File: src/rtl/prod_accum_pkg.sv
// rtl/prod_accum_pkg.sv - shared types and saturating adder for prod_accum
// Contents:
//   pa_state_e     FSM state encoding (IDLE, ACCUM, HOLD)
//   ACC_MAX_WIDTH  widest accumulator the adder helper supports
//   sat_add()      unsigned add clamped to an all-ones value of a given width
package prod_accum_pkg;

  typedef enum logic [1:0] {
    IDLE  = 2'd0,
    ACCUM = 2'd1,
    HOLD  = 2'd2
  } pa_state_e;

  localparam int unsigned ACC_MAX_WIDTH = 32;

  // Returns {carry, sum}. Operands are zero-extended accumulator-width values;
  // when their true sum exceeds 2**width-1 the sum clamps to all-ones of that
  // width and the carry bit reports the saturation.
  function automatic logic [ACC_MAX_WIDTH:0] sat_add(
    input logic [ACC_MAX_WIDTH-1:0] a,
    input logic [ACC_MAX_WIDTH-1:0] b,
    input int unsigned              width
  );
    logic [ACC_MAX_WIDTH:0] one;
    logic [ACC_MAX_WIDTH:0] max_val;
    logic [ACC_MAX_WIDTH:0] full;
    one     = {{ACC_MAX_WIDTH{1'b0}}, 1'b1};
    max_val = (one << width) - one;
    full    = {1'b0, a} + {1'b0, b};
    if (full > max_val) begin
      return {1'b1, max_val[ACC_MAX_WIDTH-1:0]};
    end
    return {1'b0, full[ACC_MAX_WIDTH-1:0]};
  endfunction

endpackage

File: src/rtl/prod_accum_if.sv
// rtl/prod_accum_if.sv - product-in / sum-out handshake bundle for prod_accum
// Signals:
//   in_valid, in_data, in_ready         product beats toward the accumulator
//   sum_valid, sum_data, sum_ovf,
//   sum_ready                           completed sums from the accumulator
// Modports:
//   slave   the accumulator side
//   master  the producer / consumer environment side
interface prod_accum_if #(
  parameter int RESULT_WIDTH = 16,
  parameter int ACC_WIDTH    = 24
);

  logic                    in_valid;
  logic [RESULT_WIDTH-1:0] in_data;
  logic                    in_ready;

  logic                    sum_valid;
  logic [ACC_WIDTH-1:0]    sum_data;
  logic                    sum_ovf;
  logic                    sum_ready;

  modport master (
    output in_valid, in_data, sum_ready,
    input  in_ready, sum_valid, sum_data, sum_ovf
  );

  modport slave (
    input  in_valid, in_data, sum_ready,
    output in_ready, sum_valid, sum_data, sum_ovf
  );

endinterface

File: src/rtl/prod_accum.sv
// rtl/prod_accum.sv - sums BLOCK_LEN products into one saturating total
// Ports:
//   clk          clock, rising edge
//   rst_n        asynchronous active-low reset
//   clear        synchronous flush of partial sum and any pending output
//   bus (slave)  in_valid/in_data/in_ready product beats in;
//                sum_valid/sum_data/sum_ovf/sum_ready completed sums out
//   blocks_done  count of sums handed off, wraps 0xFFFF -> 0
module prod_accum
  import prod_accum_pkg::*;
#(
  parameter int  RESULT_WIDTH = 16,
  parameter int  ACC_WIDTH    = 24,
  parameter int  BLOCK_LEN    = 4,
  localparam int CNT_WIDTH    = $clog2(BLOCK_LEN + 1)
) (
  input  logic         clk,
  input  logic         rst_n,
  input  logic         clear,
  prod_accum_if.slave  bus,
  output logic [15:0]  blocks_done
);

  if (ACC_WIDTH < RESULT_WIDTH) begin : g_chk_width
    $error("prod_accum: ACC_WIDTH must be >= RESULT_WIDTH");
  end
  if (ACC_WIDTH > ACC_MAX_WIDTH) begin : g_chk_max_width
    $error("prod_accum: ACC_WIDTH exceeds the sat_add helper width");
  end
  if (BLOCK_LEN < 1 || BLOCK_LEN > 255) begin : g_chk_len
    $error("prod_accum: BLOCK_LEN must be in 1..255");
  end

  localparam logic [CNT_WIDTH-1:0] LAST_CNT = CNT_WIDTH'(BLOCK_LEN);

  pa_state_e               state;
  logic [ACC_WIDTH-1:0]    acc;
  logic [CNT_WIDTH-1:0]    cnt;
  logic                    ovf;

  logic                    beat;
  logic [ACC_MAX_WIDTH:0]  add_res;
  logic [ACC_WIDTH-1:0]    acc_sum;
  logic                    sum_carry;
  logic [CNT_WIDTH-1:0]    cnt_inc;
  logic [ACC_WIDTH-1:0]    in_ext;

  // in_ready is a registered copy of (state != HOLD), so the beat qualifier
  // never depends combinationally on anything downstream.
  assign beat = bus.in_valid & bus.in_ready;

  always_comb begin
    add_res   = sat_add(ACC_MAX_WIDTH'(acc), ACC_MAX_WIDTH'(bus.in_data), ACC_WIDTH);
    acc_sum   = ACC_WIDTH'(add_res);
    sum_carry = add_res[ACC_MAX_WIDTH];
    cnt_inc   = cnt + CNT_WIDTH'(1);
    in_ext    = ACC_WIDTH'(bus.in_data);
  end

  // sum_data/sum_ovf are loaded with the same next-state values as acc/ovf on
  // the closing beat and zeroed on hand-off, so they read 0 outside HOLD.
  always_ff @(posedge clk or negedge rst_n) begin
    if (!rst_n) begin
      state         <= IDLE;
      acc           <= '0;
      cnt           <= '0;
      ovf           <= 1'b0;
      bus.in_ready  <= 1'b1;
      bus.sum_valid <= 1'b0;
      bus.sum_data  <= '0;
      bus.sum_ovf   <= 1'b0;
      blocks_done   <= '0;
    end else if (clear) begin
      state         <= IDLE;
      acc           <= '0;
      cnt           <= '0;
      ovf           <= 1'b0;
      bus.in_ready  <= 1'b1;
      bus.sum_valid <= 1'b0;
      bus.sum_data  <= '0;
      bus.sum_ovf   <= 1'b0;
    end else begin
      case (state)
        IDLE: begin
          if (beat) begin
            acc <= in_ext;
            cnt <= CNT_WIDTH'(1);
            ovf <= 1'b0;
            if (BLOCK_LEN == 1) begin
              state         <= HOLD;
              bus.in_ready  <= 1'b0;
              bus.sum_valid <= 1'b1;
              bus.sum_data  <= in_ext;
              bus.sum_ovf   <= 1'b0;
            end else begin
              state <= ACCUM;
            end
          end
        end

        ACCUM: begin
          if (beat) begin
            acc <= acc_sum;
            cnt <= cnt_inc;
            ovf <= ovf | sum_carry;
            if (cnt_inc == LAST_CNT) begin
              state         <= HOLD;
              bus.in_ready  <= 1'b0;
              bus.sum_valid <= 1'b1;
              bus.sum_data  <= acc_sum;
              bus.sum_ovf   <= ovf | sum_carry;
            end
          end
        end

        HOLD: begin
          if (bus.sum_ready) begin
            state         <= IDLE;
            bus.in_ready  <= 1'b1;
            bus.sum_valid <= 1'b0;
            bus.sum_data  <= '0;
            bus.sum_ovf   <= 1'b0;
            blocks_done   <= blocks_done + 16'd1;
          end
        end

        default: begin
          state         <= IDLE;
          bus.in_ready  <= 1'b1;
          bus.sum_valid <= 1'b0;
          bus.sum_data  <= '0;
          bus.sum_ovf   <= 1'b0;
        end
      endcase
    end
  end

endmodule

File: src/flat_wrapper.sv
// flat-port wrapper written by rule: the top's interface ports become plain ports
module prod_accum_flat import prod_accum_pkg::*;
#(
  parameter int  RESULT_WIDTH = 16,
  parameter int  ACC_WIDTH    = 24,
  parameter int  BLOCK_LEN    = 4,
  localparam int CNT_WIDTH    = $clog2(BLOCK_LEN + 1)
)
  (clk, rst_n, clear, blocks_done, bus_in_valid, bus_in_data, bus_sum_ready, bus_in_ready, bus_sum_valid, bus_sum_data, bus_sum_ovf);
  prod_accum_if #(.RESULT_WIDTH(RESULT_WIDTH), .ACC_WIDTH(ACC_WIDTH)) bus_i ();
  input  logic clk;
  input  logic rst_n;
  input  logic clear;
  output logic [15:0] blocks_done;
  input wire logic [$bits(bus_i.in_valid)-1:0] bus_in_valid;
  input wire logic [$bits(bus_i.in_data)-1:0] bus_in_data;
  input wire logic [$bits(bus_i.sum_ready)-1:0] bus_sum_ready;
  output wire logic [$bits(bus_i.in_ready)-1:0] bus_in_ready;
  output wire logic [$bits(bus_i.sum_valid)-1:0] bus_sum_valid;
  output wire logic [$bits(bus_i.sum_data)-1:0] bus_sum_data;
  output wire logic [$bits(bus_i.sum_ovf)-1:0] bus_sum_ovf;
  assign bus_i.in_valid = bus_in_valid;
  assign bus_i.in_data = bus_in_data;
  assign bus_i.sum_ready = bus_sum_ready;
  assign bus_in_ready = bus_i.in_ready;
  assign bus_sum_valid = bus_i.sum_valid;
  assign bus_sum_data = bus_i.sum_data;
  assign bus_sum_ovf = bus_i.sum_ovf;
  prod_accum #(.RESULT_WIDTH(RESULT_WIDTH), .ACC_WIDTH(ACC_WIDTH), .BLOCK_LEN(BLOCK_LEN)) u_core (.clk(clk), .rst_n(rst_n), .clear(clear), .bus(bus_i), .blocks_done(blocks_done));
endmodule
File: config.mk
export PLATFORM = asap7
export DESIGN_NAME = prod_accum_flat
export DESIGN_NICKNAME = d
export VERILOG_FILES = /design/src/rtl/prod_accum_pkg.sv /design/src/rtl/prod_accum_if.sv /design/src/rtl/prod_accum.sv /design/src/flat_wrapper.sv
export SDC_FILE = /design/constraint.sdc
export NUM_CORES = 1
export LEC_CHECK = 0
export ABC_AREA = 1
export BUFFER_PORTS_ARGS = -buffer_cell BUFx4_ASAP7_75t_R
export CAP_MARGIN = 30
export CORE_MARGIN = 1.5
export CORE_UTILIZATION = 50
export CORNER = TC
export DETAILED_ROUTE_END_ITERATION = 12
export GPL_TIMING_DRIVEN = 0
export PLACE_DENSITY_LB_ADDON = 0.05
export RECOVER_POWER = 100
export SYNTH_ARGS = -nofsm -noshare
export SYNTH_HDL_FRONTEND = slang
export SYNTH_SLANG_ARGS = --single-unit
File: constraint.sdc
# times in ps, capacitances in fF
create_clock -name clk -period 391 [get_ports clk]
set_clock_uncertainty 20 [all_clocks]
set_input_delay 19.55 -clock clk [delete_from_list [all_inputs] [get_ports clk]]
set_output_delay 19.55 -clock clk [all_outputs]
set_load 2 [all_outputs]
==> out/qor.yml <==
status: "complete, but fails checks"
violations: "slew limit"
pre_cts_slack_ps: 3.08
slew_headroom: -0.0498
critPathLaunchType: "flop"
routed_wl_um: 1690
postLayoutSetupSlackWorst_ps: 16.8
hold_depth: 4
reg2regPathDepth: 8
whs_ps: 3.49
p_comb_frac: 0.599
worst_pin_slew_ps: 336
slew_viol_final: 73
maxCapViolCount: 0
track_usage: 0.0868
avgSynthCellArea_sq_um: 0.127
grt_pass1_vias: 5528
pin_count: 64
hpwl_um: 1290
cpLargestDelayFamily: "buffers and inverters"
fin_cells: 916
dieWidth_um: 15.7
wl_m2_um: 693
synth_comb_area_leader: "simple AND/OR/NAND/NOR gates"
final_nets: 841
hold_viol: 0
worst-path-buf-inv: 4
numClockSinks: 73
synth-xor-area-share: 0.0885
path_cells: "INVx1 > AND3x1 > BUFx3 > AOI221x1 > NAND2x2 > INVx2 > BUFx6f > AOI21x1"
synth_area_sq_um: 80.2
r2r_setup_slack_ps: 17
clk_latency_ps: 66
p_total_mw: 1.38
ys_ff_latch: 73
cellPowerDensity_nw_per_um2: 14200
synth_compound_area_frac: 0.228
syn_to_final_growth_pct: 21.7
cp_slowest_cell: "DFFASRHQNx1"
cp-end-kind: "flop"
min_from: "clear"
power.switching_mw: 0.617
synth-simple-area-share: 0.248
finalCriticalPeriod_ps: 374
leakage_nw: 69.8
drive_above_1_share: 0.285
reg2reg_to: "u_core.bus.sum_data[22]$_DFFE_PN0P_"
r2r-start: "u_core.state[0]$_DFFE_PN0P_"
vias_per_cell: 6.40
routed-wl-m3_um: 815
synth_fa_ha_area_frac: 0.00418
drc: 0
root_buffer: "BUFx4"
finalSetupViolCount: 0
grt-ovfl-total: 0
ant_nets: 0
p_sw_frac: 0.446
yosysSeqAreaShare: 0.345
rows: 46
slowest_delay_ps: 74
via_count: 5864
core_area_sq_um: 157
first_pass_iters: 2
worst_ep_arrival_time_ps: 401
die_h_um: 15.7
synthCells: 630
placed_cells: 856
power.share.clock: 0.119
m4WireLength_um: 127
initial_core_util: 0.511
cts_max_level: 3
dieArea_sq_um: 245
clock_path_buffers: 2
ir_drop_mv: 2.99
avgRoutedWirePerCell_um: 1.84
fin_setup_tns_ps: 0
gp_congestion: 0.545
mostFrequentLayoutCells: "INVx1 (119), DFFASRHQNx1 (73), TIEHIx1 (73)"
cts_tree: "done"
fmax_ghz: 2.67
grt_first_pass_wirelength_um: 2750
drt_iter0_markers: 96
numCtsBuffers: 9
critical_path_required_ps: 418
final.period_utilization: 0.957
final_common_cell: "INVx1"
whs_endpoint: "u_core.cnt[0]$_DFFE_PN0P_"
worstSetupPathType: "flop to flop"
hold_path.class: "input port to flop"
rsz0062_at_grt: "no"
path_clk_slew_ps: 26
p_int_mw: 0.766
port_buffers: 62
antenna_cells: 0
p_seq_frac: 0.283
cp_max_fo: 10
grt_max_degree: 73
synthDistinctLibCells: 35
yosysWarningCount: 1
-- repair_timing --
item,CTS,global route
hold buffers,43,0
setup endpoints to repair,0,27
setup buffers,0,1
endpoints found under the hold margin,96,0
-- sequential cells by signal, summed over array words and instances, names as in the netlist --
name and count:
u_core.acc 24, u_core.blocks_done 16, u_core.state 2, u_core.bus.in_ready 1, u_core.bus.sum_ovf 1, u_core.bus.sum_data 24
u_core.ovf 1, u_core.cnt 3, u_core.bus.sum_valid 1
-- power groups by stage --
stage	sequential [mW]	clock, mW	combinational, mW
detailed placement	0.399	0	0.819
global placement	0.397	0	0.814
CTS	0.392	0.167	0.832
finish	0.391	0.165	0.828
floorplan	0.389	0	0.648
global route	0.398	0.175	0.870
-- cell families after synthesis --
family                     Yosys count
and+or+nand+nor                    214
AOI/OAI and AO/OA                  157
buffers and inverters              139
DFF                                 73
xor gates and xnor gates            44
adders and majority gates            2
other                                1
-- per-stage QoR --
stage / utilization / area [sq um]
finish: 0.622 / 97.6
global route: 0.622 / 97.6
CTS: 0.622 / 97.7
detailed placement: 0.589 / 92.4
global placement: 0.589 / 92.4
floorplan: - / 83.4
-- Yosys cell counts --
master / n / area [sq um]
INVx1: 117 / 5.12
DFFASRHQNx1: 73 / 27.7
NAND2x1: 69 / 6.04
NOR2x1: 62 / 5.42
OAI21x1: 56 / 6.53
AOI21x1: 49 / 5.72
AND2x2: 32 / 2.80
XOR2x2: 31 / 4.97
AND3x1: 25 / 2.19
AO21x1: 23 / 2.01
BUFx2: 11 / 0.802
OAI22x1: 11 / 1.60
XNOR2x2: 10 / 1.60
AO22x2: 9 / 1.31
NOR3x1: 7 / 1.12
OR3x1: 7 / 0.612
OA21x2: 6 / 0.612
NAND3x1: 5 / 0.802
INVx2: 4 / 0.233
BUFx6f: 3 / 0.437
AND4x1: 2 / 0.204
BUFx3: 2 / 0.175
NAND2x2: 2 / 0.292
NOR2x2: 2 / 0.292
XOR2x1: 2 / 0.350
AO32x1: 1 / 0.117
AOI221x1: 1 / 0.204
AOI22x1: 1 / 0.146
BUFx4: 1 / 0.102
FAx1: 1 / 0.204
INVx3: 1 / 0.0729
MAJx2: 1 / 0.131
OR2x2: 1 / 0.0875
TIEHIx1: 1 / 0.0437
XNOR2x1: 1 / 0.175
-- worst reg2reg max path, stage by stage, from the launching register on --
cell         delay (ps)
DFFASRHQNx1          74
INVx1                24
AND3x1               28
BUFx3                29
AOI221x1             39
NAND2x2              45
INVx2                43
BUFx6f               37
AOI21x1              17
-- worst max-delay path by stage --
stage | to | startpoint | slack [ps] | cells after the start
3_5_place_dp | u_core.bus.sum_data[20]$_DFFE_PN0P_ | u_core.state[0]$_DFFE_PN0P_ | 3 | 8
4_1_cts | u_core.bus.sum_data[20]$_DFFE_PN0P_ | u_core.state[0]$_DFFE_PN0P_ | 3 | 8
3_3_place_gp | u_core.bus.sum_data[20]$_DFFE_PN0P_ | u_core.state[0]$_DFFE_PN0P_ | 7 | 8
6_report | u_core.bus.sum_data[22]$_DFFE_PN0P_ | u_core.state[0]$_DFFE_PN0P_ | 17 | 8
5_1_grt | u_core.bus.sum_data[14]$_DFFE_PN0P_ | u_core.acc[0]$_DFFE_PN0P_ | 3 | 11
2_1_floorplan | u_core.acc[1]$_DFFE_PN0P_ | u_core.acc[0]$_DFFE_PN0P_ | 41 | 12
-- metal layers --
layer | vias up | share of wire | global-route usage
M2 | 3256 | 0.41 | 0.205
M1 | 2281 | - | -
M5 | 0 | 0.030 | 0.0239
M3 | 279 | 0.48 | 0.170
M6 | 0 | 0 | 0
M7 | - | 0 | 0
M4 | 48 | 0.075 | 0.0232
-- final cells by class --
cell class	count	area (sq um)
Clock buffer	12	1.50
Tap cell	92	2.68
Buffer	17	1.49
Sequential cell	73	27.7
Clock inverter	4	0.583
Fill cell	893	59.3
Inverter	122	5.39
Tie cell	73	3.19
Multi-Input combinational cell	417	45.5
Timing Repair Buffer	106	9.55
Note: power is estimated with default switching activity, not from simulation.
